This run uses the IHP SG13G2 PDK with a modified .lib file. The gates' delay, capacitance and power values were changed, so the results differ from those of the original IHP SG13G2. The other PDK files (.lef, .gds, wire RC) are unchanged.

--- config.mk ---
export PLATFORM = ihp-sg13g2
export DESIGN_NAME = dmem_arbiter
export DESIGN_NICKNAME = d
export VERILOG_FILES = /design/src/rtl/dmem_arbiter.sv
export SDC_FILE = /design/constraint.sdc
export NUM_CORES = 1
export LEC_CHECK = 0
export BUFFER_PORTS_ARGS = -buffer_cell sg13g2_buf_2
export CORE_MARGIN = 35
export CORE_UTILIZATION = 45
export DETAILED_ROUTE_END_ITERATION = 10
export HOLD_SLACK_MARGIN = 0.05
export LIB_FILES = /design/modified/sg13g2_stdcell_typ_1p20V_25C.lib
export PLACE_DENSITY = 0.86
export SLEW_MARGIN = 0
export SYNTH_ARGS = -nofsm -noshare
export SYNTH_HDL_FRONTEND = slang
export SYNTH_SLANG_ARGS = --single-unit
--- constraint.sdc ---
create_clock -name clock -period 1.22 [get_ports clock]
set_input_delay 0.244 -clock clock [delete_from_list [all_inputs] [get_ports clock]]
set_output_delay 0.244 -clock clock [all_outputs]
set_load 0.01 [all_outputs]
--- src/rtl/dmem_arbiter.sv ---
// Two-port (CPU / DMA) arbiter onto one synchronous-read data memory with burst limiting.
// Optional macro DMEM_ARB_RR_EN: round-robin tie-break from IDLE; when undefined, port 0 wins ties.
module dmem_arbiter #(
    parameter int AW        = 32,
    parameter int DW        = 32,
    parameter int MAX_BURST = 4
) (
    input  logic          clock,
    input  logic          reset,
    input  logic          req0,
    input  logic [AW-1:0] addr0,
    input  logic          we0,
    input  logic [DW-1:0] wdata0,
    input  logic          req1,
    input  logic [AW-1:0] addr1,
    input  logic          we1,
    input  logic [DW-1:0] wdata1,
    output logic          gnt0,
    output logic          gnt1,
    output logic          rvalid0,
    output logic          rvalid1,
    output logic [DW-1:0] rdata0,
    output logic [DW-1:0] rdata1,
    output logic [AW-1:0] mem_addr,
    output logic          mem_we,
    output logic [DW-1:0] mem_wdata,
    input  logic [DW-1:0] mem_rdata
);

    typedef enum logic [1:0] {
        IDLE = 2'd0,
        OWN0 = 2'd1,
        OWN1 = 2'd2
    } state_t;

    localparam logic [3:0] BURST_MAX = 4'(MAX_BURST);

    state_t        state_q, state_d;
    logic [3:0]    burst_q, burst_d;
    logic          gnt0_c, gnt1_c;
    logic          tie_pick1;
    logic          rvalid0_q, rvalid0_d;
    logic          rvalid1_q, rvalid1_d;
    logic [DW-1:0] rdata0_q, rdata0_d;
    logic [DW-1:0] rdata1_q, rdata1_d;
    logic [AW-1:0] mem_addr_q, mem_addr_d;
    logic [DW-1:0] mem_wdata_q, mem_wdata_d;
    logic          mem_we_c;

`ifdef DMEM_ARB_RR_EN
    logic last1_q, last1_d;

    // last1_q marks port 1 as the most recent winner; ties go to the other port
    always_comb begin
        tie_pick1 = ~last1_q;
        last1_d   = last1_q;
        if (gnt1_c) begin
            last1_d = 1'b1;
        end else if (gnt0_c) begin
            last1_d = 1'b0;
        end
    end

    always_ff @(posedge clock) begin
        if (reset) begin
            last1_q <= 1'b1;
        end else begin
            last1_q <= last1_d;
        end
    end
`else
    always_comb begin
        tie_pick1 = 1'b0;
    end
`endif

    // Arbitration: the owner keeps the port until its burst quota is spent and the other side waits
    always_comb begin
        gnt0_c = 1'b0;
        gnt1_c = 1'b0;
        if (!reset) begin
            unique case (state_q)
                OWN0: begin
                    if (req0 && ((burst_q < BURST_MAX) || !req1)) begin
                        gnt0_c = 1'b1;
                    end else if (req1) begin
                        gnt1_c = 1'b1;
                    end
                end
                OWN1: begin
                    if (req1 && ((burst_q < BURST_MAX) || !req0)) begin
                        gnt1_c = 1'b1;
                    end else if (req0) begin
                        gnt0_c = 1'b1;
                    end
                end
                default: begin
                    if (req0 && req1) begin
                        gnt0_c = ~tie_pick1;
                        gnt1_c = tie_pick1;
                    end else begin
                        gnt0_c = req0;
                        gnt1_c = req1;
                    end
                end
            endcase
        end
    end

    always_comb begin
        state_d = IDLE;
        burst_d = 4'd0;
        if (gnt0_c) begin
            state_d = OWN0;
            if (state_q == OWN0) begin
                burst_d = (burst_q >= BURST_MAX) ? BURST_MAX : burst_q + 4'd1;
            end else begin
                burst_d = 4'd1;
            end
        end else if (gnt1_c) begin
            state_d = OWN1;
            if (state_q == OWN1) begin
                burst_d = (burst_q >= BURST_MAX) ? BURST_MAX : burst_q + 4'd1;
            end else begin
                burst_d = 4'd1;
            end
        end
    end

    // Memory command mux; address and write data park on the last granted values
    always_comb begin
        mem_addr_d  = mem_addr_q;
        mem_wdata_d = mem_wdata_q;
        mem_we_c    = 1'b0;
        if (gnt0_c) begin
            mem_addr_d  = addr0;
            mem_wdata_d = wdata0;
            mem_we_c    = we0;
        end else if (gnt1_c) begin
            mem_addr_d  = addr1;
            mem_wdata_d = wdata1;
            mem_we_c    = we1;
        end
    end

    always_comb begin
        rvalid0_d = gnt0_c & ~we0;
        rvalid1_d = gnt1_c & ~we1;
        rdata0_d  = rvalid0_q ? mem_rdata : rdata0_q;
        rdata1_d  = rvalid1_q ? mem_rdata : rdata1_q;
    end

    always_ff @(posedge clock) begin
        if (reset) begin
            state_q     <= IDLE;
            burst_q     <= 4'd0;
            rvalid0_q   <= 1'b0;
            rvalid1_q   <= 1'b0;
            rdata0_q    <= '0;
            rdata1_q    <= '0;
            mem_addr_q  <= '0;
            mem_wdata_q <= '0;
        end else begin
            state_q     <= state_d;
            burst_q     <= burst_d;
            rvalid0_q   <= rvalid0_d;
            rvalid1_q   <= rvalid1_d;
            rdata0_q    <= rdata0_d;
            rdata1_q    <= rdata1_d;
            mem_addr_q  <= mem_addr_d;
            mem_wdata_q <= mem_wdata_d;
        end
    end

    // Outputs are forced to their idle values for as long as reset is held, including
    // a read response whose grant happened in the cycle just before reset rose.
    assign gnt0      = gnt0_c;
    assign gnt1      = gnt1_c;
    assign mem_we    = mem_we_c;
    assign mem_addr  = reset ? '0 : mem_addr_d;
    assign mem_wdata = reset ? '0 : mem_wdata_d;
    assign rvalid0   = rvalid0_q & ~reset;
    assign rvalid1   = rvalid1_q & ~reset;
    assign rdata0    = reset ? '0 : rdata0_d;
    assign rdata1    = reset ? '0 : rdata1_d;

    a_gnt_onehot: assert property (@(posedge clock) !(gnt0 && gnt1));
    a_no_gnt_in_reset: assert property (@(posedge clock) reset |-> !(gnt0 || gnt1));
    a_burst_range: assert property (@(posedge clock) burst_q <= BURST_MAX);

endmodule

--- ihp-sg13g2_excerpts/config.mk ---
# Excerpt of ihp-sg13g2/config.mk
# A value set with ?= is a default, which the design's own settings replace.
export DONT_USE_CELLS += \
sg13g2_lgcp_1 \
sg13g2_sighold \
sg13g2_slgcp_1 \
sg13g2_dfrbp_2
export IO_PLACER_V ?= Metal2
export IO_PLACER_H ?= Metal3
export CORE_MARGIN ?= 17.5
export PLACE_DENSITY ?= 0.65
export MIN_ROUTING_LAYER    ?= Metal2
export MAX_ROUTING_LAYER    ?= Metal5
--- ihp-sg13g2_excerpts/tech.lef ---
# Excerpt of ihp-sg13g2/lef/sg13g2_tech.lef
LAYER Metal2
  TYPE ROUTING ;
  DIRECTION VERTICAL ;
  PITCH 0.48 ;
  WIDTH 0.20 ;
END Metal2
LAYER Metal3
  TYPE ROUTING ;
  DIRECTION HORIZONTAL ;
  PITCH 0.42 ;
  WIDTH 0.20 ;
END Metal3
LAYER Metal4
  TYPE ROUTING ;
  DIRECTION VERTICAL ;
  PITCH 0.48 ;
  WIDTH 0.20 ;
END Metal4
LAYER Metal5
  TYPE ROUTING ;
  DIRECTION HORIZONTAL ;
  PITCH 0.42 ;
  WIDTH 0.20 ;
END Metal5
# Excerpt of ihp-sg13g2/lef/sg13g2_stdcell.lef
SITE CoreSite
  CLASS CORE ;
  SIZE 0.48 BY 3.78 ;
END CoreSite
--- ihp-sg13g2_excerpts/setRC.tcl ---
# Excerpt of ihp-sg13g2/setRC.tcl
# Resistance in kohm and capacitance in pF, per um of wire. Final timing uses extracted values instead.
set_layer_rc -layer Metal2 -resistance 2.53519E-03 -capacitance 1.69121E-04
set_layer_rc -layer Metal3 -resistance 1.54329E-03 -capacitance 1.82832E-04
set_layer_rc -layer Metal4 -resistance 6.31424E-04 -capacitance 1.66454E-04
set_layer_rc -layer Metal5 -resistance 6.84051E-04 -capacitance 8.57431E-05
set_wire_rc -signal -resistance 2.07259E-03 -capacitance 1.73072E-04
set_wire_rc -clock -resistance 2.48603E-03 -capacitance 1.44812E-04
--- ihp-sg13g2_excerpts/modified/cells.lib ---
/* Modified .lib (not the original IHP SG13G2 values) */
/* An excerpt, not the whole library; the values are the modified ones that the flow read. Cells:
   for some kinds of gate, the type with the most instances after synthesis. It also covers part of
   the worst setup path after synthesis. Delay tables are given for some arcs of that path, cut to
   the rows and columns near its slews and loads. Of an arc's conditions, only those that set its
   delay on the path are kept. Further tables are examples, with their first few index points only.
   Everything else is left out. */
/* /design/modified/sg13g2_stdcell_typ_1p20V_25C.lib (modified) */
library (sg13g2_stdcell_typ_1p20V_25C) {
  delay_model : table_lookup;
  capacitive_load_unit (1,pf);
  leakage_power_unit : "1pW";
  time_unit : "1ns";
  voltage_unit : "1V";
  nom_voltage : 1.2;
  power_lut_template (POWER_7x7ds1) {
    variable_1 : input_transition_time;
    variable_2 : total_output_net_capacitance;
  }
  lu_table_template (TIMING_DELAY_7x7ds1) {
    variable_1 : input_net_transition;
    variable_2 : total_output_net_capacitance;
  }
  power_lut_template (passive_POWER_7x1ds1) {
    variable_1 : input_transition_time;
  }
  cell (sg13g2_a21o_1) {
    area : 12.7008;
    pin (X) {
      direction : "output";
      function : "((A1*A2)+B1)";
      timing () {
        related_pin : "A2";
        timing_sense : positive_unate;
        timing_type : combinational;
        when : "!B1";
        cell_rise (TIMING_DELAY_7x7ds1) {
          index_1 ("0.0186, 0.0966");
          index_2 ("0.001, 0.0234");
          values ( \
            "0.0533553, 0.0978251", \
            "0.0742839, 0.119021" \
          );
        }
      }
    }
    pin (A1) {
      direction : "input";
      capacitance : 0.00252735;
      rise_capacitance : 0.00252028;
      fall_capacitance : 0.00253443;
    }
    pin (A2) {
      direction : "input";
      capacitance : 0.00261083;
      rise_capacitance : 0.00265179;
      fall_capacitance : 0.00256985;
    }
    pin (B1) {
      direction : "input";
      capacitance : 0.00244742;
      rise_capacitance : 0.00250724;
      fall_capacitance : 0.0023876;
    }
  }
  cell (sg13g2_a21oi_1) {
    area : 9.072;
    cell_leakage_power : 137.372;
    pin (Y) {
      direction : "output";
      function : "!((A1*A2)+B1)";
    }
    pin (A1) {
      direction : "input";
      capacitance : 0.00280295;
      rise_capacitance : 0.00277691;
      fall_capacitance : 0.00282899;
    }
    pin (A2) {
      direction : "input";
      capacitance : 0.00283603;
      rise_capacitance : 0.00287911;
      fall_capacitance : 0.00279294;
    }
    pin (B1) {
      direction : "input";
      capacitance : 0.00267681;
      rise_capacitance : 0.00274238;
      fall_capacitance : 0.00261124;
    }
  }
  cell (sg13g2_a221oi_1) {
    area : 14.5152;
    pin (Y) {
      direction : "output";
      function : "!((A1*A2)+(B1*B2)+C1)";
      timing () {
        related_pin : "A2";
        timing_sense : negative_unate;
        timing_type : combinational;
        when : "(A1 * B1 * !B2 * !C1)";
        cell_rise (TIMING_DELAY_7x7ds1) {
          index_1 ("0.0186, 0.0966, 0.174");
          index_2 ("0.001, 0.0234, 0.039");
          values ( \
            "0.0747312, 0.200516, 0.286971", \
            "0.0937994, 0.220376, 0.306961", \
            "0.106753, 0.23513, 0.321853" \
          );
        }
      }
    }
    pin (A1) {
      direction : "input";
      capacitance : 0.00275889;
      rise_capacitance : 0.00273536;
      fall_capacitance : 0.00278242;
    }
    pin (A2) {
      direction : "input";
      capacitance : 0.0027923;
      rise_capacitance : 0.00283721;
      fall_capacitance : 0.0027474;
    }
    pin (B1) {
      direction : "input";
      capacitance : 0.00271981;
      rise_capacitance : 0.00271208;
      fall_capacitance : 0.00272755;
    }
    pin (B2) {
      direction : "input";
      capacitance : 0.00280915;
      rise_capacitance : 0.00286928;
      fall_capacitance : 0.00274902;
    }
    pin (C1) {
      direction : "input";
      capacitance : 0.00265599;
      rise_capacitance : 0.00272803;
      fall_capacitance : 0.00258394;
    }
  }
  cell (sg13g2_and2_1) {
    area : 9.072;
    cell_leakage_power : 205.039;
    pin (X) {
      direction : "output";
      function : "(A*B)";
      timing () {
        related_pin : "A";
        timing_sense : positive_unate;
        timing_type : combinational;
        cell_rise (TIMING_DELAY_7x7ds1) {
          index_1 ("0.0186, 0.0966");
          index_2 ("0.001, 0.0234");
          values ( \
            "0.0497231, 0.101311", \
            "0.0738654, 0.126184" \
          );
        }
      }
    }
    pin (A) {
      direction : "input";
      capacitance : 0.00231373;
      rise_capacitance : 0.00231538;
      fall_capacitance : 0.00231207;
    }
    pin (B) {
      direction : "input";
      capacitance : 0.00230787;
      rise_capacitance : 0.00235644;
      fall_capacitance : 0.00225929;
    }
  }
  cell (sg13g2_buf_1) {
    area : 7.2576;
    cell_leakage_power : 136.793;
    pin (X) {
      direction : "output";
      function : "A";
    }
    pin (A) {
      direction : "input";
      capacitance : 0.00226339;
      rise_capacitance : 0.00229273;
      fall_capacitance : 0.00223405;
    }
  }
  cell (sg13g2_buf_16) {
    area : 45.36;
    pin (X) {
      direction : "output";
      function : "A";
      timing () {
        related_pin : "A";
        timing_sense : positive_unate;
        timing_type : combinational;
        cell_rise (TIMING_DELAY_7x7ds1) {
          index_1 ("0.0186, 0.0966");
          index_2 ("0.001, 0.3744");
          values ( \
            "0.0498129, 0.115648", \
            "0.0833129, 0.150211" \
          );
        }
      }
    }
    pin (A) {
      direction : "input";
      capacitance : 0.0170499;
      rise_capacitance : 0.0173358;
      fall_capacitance : 0.016764;
    }
  }
  cell (sg13g2_buf_4) {
    area : 14.5152;
    pin (X) {
      direction : "output";
      function : "A";
      timing () {
        related_pin : "A";
        timing_sense : positive_unate;
        timing_type : combinational;
        cell_rise (TIMING_DELAY_7x7ds1) {
          index_1 ("0.0186, 0.0966");
          index_2 ("0.001, 0.0936");
          values ( \
            "0.0630678, 0.13036", \
            "0.10018, 0.168525" \
          );
        }
      }
    }
    pin (A) {
      direction : "input";
      capacitance : 0.00370215;
      rise_capacitance : 0.0038592;
      fall_capacitance : 0.00354511;
    }
  }
  cell (sg13g2_buf_8) {
    area : 23.5872;
    pin (X) {
      direction : "output";
      function : "A";
      timing () {
        related_pin : "A";
        timing_sense : positive_unate;
        timing_type : combinational;
        cell_fall (TIMING_DELAY_7x7ds1) {
          index_1 ("0.0186, 0.0966, 0.174");
          index_2 ("0.001, 0.1872");
          values ( \
            "0.0561063, 0.11444", \
            "0.0891762, 0.148586", \
            "0.111194, 0.17253" \
          );
        }
      }
    }
    pin (A) {
      direction : "input";
      capacitance : 0.00856578;
      rise_capacitance : 0.00870885;
      fall_capacitance : 0.00842272;
    }
  }
  cell (sg13g2_dfrbpq_1) {
    area : 48.9888;
    cell_leakage_power : 627.935;
    pin (Q) {
      direction : "output";
      function : "IQ";
      timing () {
        related_pin : "CLK";
        timing_sense : non_unate;
        timing_type : rising_edge;
        cell_rise (TIMING_DELAY_7x7ds1) {
          index_1 ("0.0186, 0.0966");
          index_2 ("0.001, 0.0234, 0.039");
          values ( \
            "0.154749, 0.21934, 0.262223", \
            "0.191944, 0.257105, 0.300103" \
          );
        }
      }
    }
    pin (CLK) {
      direction : "input";
      capacitance : 0.00335131;
      rise_capacitance : 0.00359291;
      fall_capacitance : 0.00306944;
      internal_power () {
        rise_power (passive_POWER_7x1ds1) {
          index_1 ("0.0186, 0.0966, 0.174");
          values ( \
            "0.0114887, 0.0110869, 0.0111144" \
          );
        }
      }
    }
    pin (D) {
      direction : "input";
      capacitance : 0.00171774;
      rise_capacitance : 0.00170553;
      fall_capacitance : 0.00172996;
    }
    pin (RESET_B) {
      direction : "input";
      capacitance : 0.00615486;
      rise_capacitance : 0.00616687;
      fall_capacitance : 0.00614484;
    }
    ff (IQ,IQN) {
      clear : "RESET_B'";
      clocked_on : "CLK";
      next_state : "D";
    }
  }
  cell (sg13g2_inv_1) {
    area : 5.4432;
    cell_leakage_power : 58.593;
    pin (Y) {
      direction : "output";
      function : "!(A)";
      timing () {
        related_pin : "A";
        timing_sense : negative_unate;
        timing_type : combinational;
        cell_rise (TIMING_DELAY_7x7ds1) {
          index_1 ("0.0186, 0.0966, 0.174");
          index_2 ("0.001, 0.0234, 0.039");
          values ( \
            "0.0152179, 0.0628237, 0.0948214", \
            "0.0294767, 0.0942605, 0.127533", \
            "0.0365999, 0.119162, 0.156315" \
          );
        }
      }
    }
    pin (A) {
      direction : "input";
      capacitance : 0.00295347;
      rise_capacitance : 0.00300678;
      fall_capacitance : 0.00290018;
    }
  }
  cell (sg13g2_mux2_1) {
    area : 18.144;
    cell_leakage_power : 305.46;
    pin (X) {
      direction : "output";
      function : "(!S*A0)+(S*A1)";
      timing () {
        related_pin : "A0";
        timing_sense : positive_unate;
        timing_type : combinational;
        cell_rise (TIMING_DELAY_7x7ds1) {
          index_1 ("0.0186, 0.0966");
          index_2 ("0.001, 0.0234, 0.039");
          values ( \
            "0.080873, 0.153164, 0.198604", \
            "0.117227, 0.189858, 0.235397" \
          );
        }
      }
      internal_power () {
        related_pin : "S";
        rise_power (POWER_7x7ds1) {
          index_1 ("0.0186, 0.0966, 0.174");
          index_2 ("0.001, 0.0234");
          values ( \
            "0.00662604, 0.00690388", \
            "0.00655936, 0.00682311", \
            "0.00653659, 0.00674865" \
          );
        }
      }
    }
    pin (A0) {
      direction : "input";
      capacitance : 0.00278055;
      rise_capacitance : 0.00282301;
      fall_capacitance : 0.00273808;
    }
    pin (A1) {
      direction : "input";
      capacitance : 0.00288461;
      rise_capacitance : 0.0029269;
      fall_capacitance : 0.00284232;
    }
    pin (S) {
      direction : "input";
      capacitance : 0.00505031;
      rise_capacitance : 0.00509659;
      fall_capacitance : 0.00500403;
    }
  }
  cell (sg13g2_nand2_1) {
    area : 7.2576;
    cell_leakage_power : 101.557;
    pin (Y) {
      direction : "output";
      function : "!(A*B)";
      timing () {
        related_pin : "A";
        timing_sense : negative_unate;
        timing_type : combinational;
        cell_rise (TIMING_DELAY_7x7ds1) {
          index_1 ("0.0186, 0.0966");
          index_2 ("0.001, 0.0234");
          values ( \
            "0.0247626, 0.0946777", \
            "0.0476391, 0.141169" \
          );
        }
      }
      internal_power () {
        related_pin : "B";
        rise_power (POWER_7x7ds1) {
          index_1 ("0.0186, 0.0966, 0.174");
          index_2 ("0.001, 0.0234, 0.039");
          values ( \
            "0.00257032, 0.00276473, 0.00273221", \
            "0.00236931, 0.00258536, 0.0025922", \
            "0.0025226, 0.0025041, 0.00255299" \
          );
        }
      }
    }
    pin (A) {
      direction : "input";
      capacitance : 0.00317452;
      rise_capacitance : 0.0032204;
      fall_capacitance : 0.00312864;
    }
    pin (B) {
      direction : "input";
      capacitance : 0.00327593;
      rise_capacitance : 0.00340563;
      fall_capacitance : 0.00314622;
    }
  }
  cell (sg13g2_nor2b_1) {
    area : 9.072;
    cell_leakage_power : 187.572;
    pin (Y) {
      direction : "output";
      function : "!(A+!B_N)";
      timing () {
        related_pin : "B_N";
        timing_sense : positive_unate;
        timing_type : combinational;
        cell_fall (TIMING_DELAY_7x7ds1) {
          index_1 ("0.0186, 0.0966");
          index_2 ("0.001, 0.0234");
          values ( \
            "0.0477322, 0.0914644", \
            "0.0747823, 0.119471" \
          );
        }
      }
    }
    pin (A) {
      direction : "input";
      capacitance : 0.00292348;
      rise_capacitance : 0.00299738;
      fall_capacitance : 0.00284958;
    }
    pin (B_N) {
      direction : "input";
      capacitance : 0.00226593;
      rise_capacitance : 0.00229613;
      fall_capacitance : 0.00223574;
    }
  }
  cell (sg13g2_o21ai_1) {
    area : 9.072;
    cell_leakage_power : 103.845;
    pin (Y) {
      direction : "output";
      function : "!((A1+A2)*B1)";
      timing () {
        related_pin : "A1";
        timing_sense : negative_unate;
        timing_type : combinational;
        cell_rise (TIMING_DELAY_7x7ds1) {
          index_1 ("0.0186, 0.0966");
          index_2 ("0.001, 0.0234");
          values ( \
            "0.0387681, 0.129704", \
            "0.055302, 0.148499" \
          );
        }
      }
    }
    pin (A1) {
      direction : "input";
      capacitance : 0.00451788;
      rise_capacitance : 0.004642;
      fall_capacitance : 0.00439375;
    }
    pin (A2) {
      direction : "input";
      capacitance : 0.0044764;
      rise_capacitance : 0.0047269;
      fall_capacitance : 0.0042259;
    }
    pin (B1) {
      direction : "input";
      capacitance : 0.0043009;
      rise_capacitance : 0.00442149;
      fall_capacitance : 0.00418032;
    }
  }
  cell (sg13g2_tiehi) {
    area : 7.2576;
    cell_leakage_power : 44.7109;
    pin (L_HI) {
      direction : "output";
      function : "1";
    }
  }
  cell (sg13g2_xor2_1) {
    area : 14.5152;
    cell_leakage_power : 258.744;
    pin (X) {
      direction : "output";
      function : "(A^B)";
      timing () {
        related_pin : "A";
        timing_sense : non_unate;
        timing_type : combinational;
        cell_rise (TIMING_DELAY_7x7ds1) {
          index_1 ("0.0186, 0.0966, 0.174");
          index_2 ("0.001, 0.0234, 0.039");
          values ( \
            "0.0540281, 0.175414, 0.25855", \
            "0.0803524, 0.205866, 0.289273", \
            "0.096462, 0.2315, 0.315605" \
          );
        }
      }
    }
    pin (A) {
      direction : "input";
      capacitance : 0.00746885;
      rise_capacitance : 0.00755775;
      fall_capacitance : 0.00737994;
    }
    pin (B) {
      direction : "input";
      capacitance : 0.00667629;
      rise_capacitance : 0.0067818;
      fall_capacitance : 0.00657079;
    }
  }
}
# results with the modified .lib
## Use of the excerpt's cells after synthesis

Instances and area:

| cell type | count | area (sq um) |
|---|---|---|
| nand2_1 | 195 | 1,415.2 |
| dfrbpq_1 | 135 | 6,613.5 |
| a21oi_1 | 69 | 626.0 |
| a21o_1 | 65 | 825.6 |
| o21ai_1 | 65 | 589.7 |
| mux2_1 | 64 | 1,161.2 |
| buf_1 | 24 | 174.2 |
| buf_4 | 16 | 232.2 |
| nor2b_1 | 9 | 81.6 |
| buf_8 | 8 | 188.7 |
| buf_16 | 4 | 181.4 |
| a221oi_1 | 2 | 29.0 |
| and2_1 | 2 | 18.1 |
| inv_1 | 2 | 10.9 |
| xor2_1 | 1 | 14.5 |
| tiehi | 1 | 7.3 |
| other types (9) | 88 | 810.9 |
| all cells | 750 | 12,980.1 |

## Worst setup path after synthesis, arc by arc

Ideal clock, no wire load.

| launch | value |
|---|---|
| path type | input -> output |
| arrival at the input port | 0.2440 ns |

Arcs:

| cell type | arc | edge in and out | input slew (ns) | fanout | load (pF) | arc delay (ns) | arrival at the output (ns) |
|---|---|---|---|---|---|---|---|
| buf_8 | A -> X | fall -> fall | 0.0000 | 10 | 0.0368 | 0.0594 | 0.3034 |
| nor2b_1 | B_N -> Y | fall -> fall | 0.0255 | 2 | 0.0055 | 0.0589 | 0.3623 |
| a221oi_1 | A2 -> Y | fall -> rise | 0.0287 | 1 | 0.0039 | 0.0933 | 0.4556 |
| buf_4 | A -> X | rise -> rise | 0.0745 | 4 | 0.0289 | 0.1102 | 0.5658 |
| buf_16 | A -> X | rise -> rise | 0.0423 | 10 | 0.0699 | 0.0722 | 0.6380 |
| buf_16 | A -> X | rise -> rise | 0.0286 | 10 | 0.0265 | 0.0586 | 0.6966 |
| a21o_1 | A2 -> X | rise -> rise | 0.0188 | 2 | 0.0117 | 0.0746 | 0.7712 |

| at the end point | value |
|---|---|
| arrival | 0.7712 ns |
| data required time | 0.9760 ns |
| slack | 0.2048 ns |

# results with the modified .lib
==> flow_summary.yaml <==
logic_synthesis:
  synthCells: 750
  synth-warning-count: 1
  synth-main-ff-cell: "sg13g2_dfrbpq_1"
  post_synth_num_cell_types: 25
  synth-seq-area-share_pct: 51.0
  ys_ff_latch: 135
  post_synth_instance_area_um2: 13000
  avg_synthesized_cell_area_um2: 17.3
drt:
  detailed_route_drc_error_count: 0
  route.antenna.remaining_nets: 0
  detail_route.first_pass.iterations: 5
  drt-initial-drc-count: 1095
  routed_wirelength_um: 69700
  routed-via-count: 10400
  routed_via_density: 6.67
  wl_per_cell_um: 44.9
die:
  core_area_um2: 28200
  die_w_um: 240
  placement_rows: 44
  floorplan_die_area_um2: 57500
  die_y_um: 240
  ioPinCount: 299
  floorplan.initialDensity_pct: 46.1
  tapcell.inserted: 0
cells_and_area:
  area_growth_syn_to_layout_pct: 90.3
  finish.utilization_pct: 87.7
  finished_layout_cells: 1552
  ff_latch_area_um2: 6620
  multi_input_area_um2: 5950
  antenna_cells_inserted: 0
  fill_cells: 632
  layout.cells.most_common_list: "sg13g2_buf_1 (251), sg13g2_buf_2 (220), sg13g2_buf_8 (183)"
  finish.net_count: 1713
  layout_commonest_cell: "sg13g2_buf_1"
  final_layout_size_suffix_gt1_share_pct: 37.2
power:
  net_switching_power_uw: 3170
  clock_network_fraction_of_design_power_pct: 40.8
  power.density_nw_per_um2: 611
  internal_power_uw: 11900
  seq_power_share_pct: 43.8
  leakage_uw: 0.657
  vdd_drop_max_mv: 10.5
  combPwrFrac_pct: 15.5
  power.share.switching_pct: 21.0
timing:
  post-route-worst-setup-slack_ns: -0.284
  max_fanout_violation_count: 1
  layout_skew_ns: 0.0106
  setup-tns-final_ns: -15.61
  timing.final.setup_violations: 115
  post-route-period-util_pct: 123
  clock.fmax_mhz: 665
  timing.final.hold_violations: 0
  period_minus_slack_ns: 1.50
  slew_violations: 0
  hold_ws_ns: 0.103
  rsz_0062_raised_after_global_routing: "yes"
  relSlewSlack_pct: 92.2
  worst-slew-pin-transition_ns: 0.196
run_status:
  violations: "max-fanout violations, negative setup slack"
  outcome: "finished, violations left"
global_route:
  grt_pass1_wl_um: 79400
  grt-ovfl-total: 0
  grt_antenna_before_repair: 0
  grt_max_degree: 17
  aggregate_global_route_resource_usage_pct: 12.6
  number_of_global_route_vias_before_repair: 9037
critical_path:
  critical_path.startpoint_type: "flip-flop"
  crit_required_ns: 0.98
  critical_path_arrival_ns: 1.26
  critPathMaxFanout: 8
  worstSetupPathType: "flip-flop to primary output"
  worstSetupEndpointType: "primary output"
cts:
  cts_inserted_buffers: 49
  tritoncts: "done"
  clkLatencyLatePin_ns: 0.33
  clk_path_buf_depth: 3
  clk_root_buffer_cell: "sg13g2_buf_8"
  h-tree-depth: 5
  sink_count: 135
  clock_pin_slew_reported_for_the_worst_setup_and_hold_paths_after_clock_tree_synthesis_ns: 0.03
placement:
  gp_congestion: 0.625
  hpwlAfterDp_um: 32400
  io_buffer_count: 298
  place.detailed.instances: 1254
job:
  max_cap_violations: 0
hold_path:
  hold_path_class: "input pin to flip-flop"
==> repair_timing <==
item,in CTS,in global routing
hold endpoints to repair,2,0
setup buffers,189,129
hold buffers,2,0
gates resized for setup,171,209
pin swaps,105,96
endpoints found under the setup margin,129,145
==> metal layers <==
layer   track usage (%)  vias up  wire length [µm]
Metal5                0        -               348
Metal4             1.40       51             10200
Metal2             31.9     5083             31100
Metal1                -     4090                 -
Metal3             18.5     1135             28000
==> registers in the layout (all words and copies together), names as in the netlist <==
name	count
mem_addr_q	32
rvalid1_q	1
rdata1_q	32
burst_q	3
mem_wdata_q	32
state_q	2
rvalid0_q	1
rdata0_q	32
==> metrics by stage <==
step / power (µW) / worst slack, ns / instance area, µm²
2_1_floorplan: 7270 / 0.205 / 14000
3_3_place_gp: 7840 / -0.00981 / 17300
3_5_place_dp: 7880 / -0.176 / 17300
4_1_cts: 14300 / -0.151 / 22300
5_1_grt: 15400 / -0.335 / 24700
6_report: 15100 / -0.284 / 24700
==> final timing paths <==
| path | from | endpoint | slack (ns) | depth (start not counted) |
|---|---|---|---|---|
| setup / recovery | state_q[1]$_SDFF_PP0_ | mem_addr[5] | -0.28 | 9 |
| hold / removal | wdata0[10] | mem_wdata_q[10]$_DFF_P_ | 0.10 | 2 |
| setup reg to reg | state_q[1]$_SDFF_PP0_ | mem_addr_q[5]$_DFF_P_ | -0.26 | 16 |
| hold reg to reg | burst_q[1]$_SDFF_PP0_ | burst_q[2]$_SDFF_PP0_ | 0.29 | 2 |
==> kinds of logic (layout without fill, tap and decap cells) <==
logic type	Yosys count	after routing	share of synthesized area, %
XOR/XNOR	1	1	0.112
buffers and inverters	63	731	6.70
other	1	135	0.0559
flip-flops	135	135	51.0
multiplexers	64	64	8.95
AND/OR/NAND/NOR	282	282	17.0
AO/OA/AOI/OAI	204	204	16.2
==> area by class of cell <==
cell class	count	share of cell area, %
clock buffer	56	6.50
inverter	2	0.0441
multi-input combinational	551	24.1
sequential	135	26.8
tie	135	3.97
timing repair buffer	673	38.6
==> worst max-delay path, stage by stage (launching register included) <==
cell             delay (ns)
sg13g2_dfrbpq_2        0.20
sg13g2_buf_1           0.08
sg13g2_nor2b_2         0.03
sg13g2_a221oi_1        0.13
sg13g2_buf_8           0.12
sg13g2_buf_16          0.07
sg13g2_buf_1           0.07
sg13g2_a21o_1          0.09
sg13g2_buf_2           0.08
sg13g2_buf_8           0.07
==> cell usage after synthesis (2+ instances only) <==
| library cell | n | area share (%) |
|---|---|---|
| sg13g2_mux2_1 | 64 | 8.9 |
| sg13g2_buf_16 | 4 | 1.4 |
| sg13g2_inv_1 | 2 | 0.084 |
| sg13g2_buf_4 | 16 | 1.8 |
| sg13g2_nor2b_2 | 2 | 0.20 |
| sg13g2_nand2_1 | 195 | 11 |
| sg13g2_a22oi_1 | 3 | 0.25 |
| sg13g2_nor2_1 | 3 | 0.17 |
| sg13g2_a21o_1 | 65 | 6.4 |
| sg13g2_nand2b_1 | 66 | 4.6 |
| sg13g2_o21ai_1 | 65 | 4.5 |
| sg13g2_buf_2 | 9 | 0.63 |
| sg13g2_a21oi_1 | 69 | 4.8 |
| sg13g2_dfrbpq_1 | 135 | 51 |
| sg13g2_and2_1 | 2 | 0.14 |
| sg13g2_nor2b_1 | 9 | 0.63 |
| sg13g2_a221oi_1 | 2 | 0.22 |
| sg13g2_buf_8 | 8 | 1.5 |
| sg13g2_nand3_1 | 2 | 0.14 |
| sg13g2_buf_1 | 24 | 1.3 |
==> power groups by stage <==
stage / clock network [µW] / registers (µW) / logic [µW]
finish: 6160 / 6600 / 2330
global route: 6330 / 6610 / 2420
CTS: 5910 / 6580 / 1770
detailed placement: 0 / 6620 / 1260
global placement: 0 / 6610 / 1220
floorplan: 0 / 6600 / 669
(Power assumes the default switching activity.)
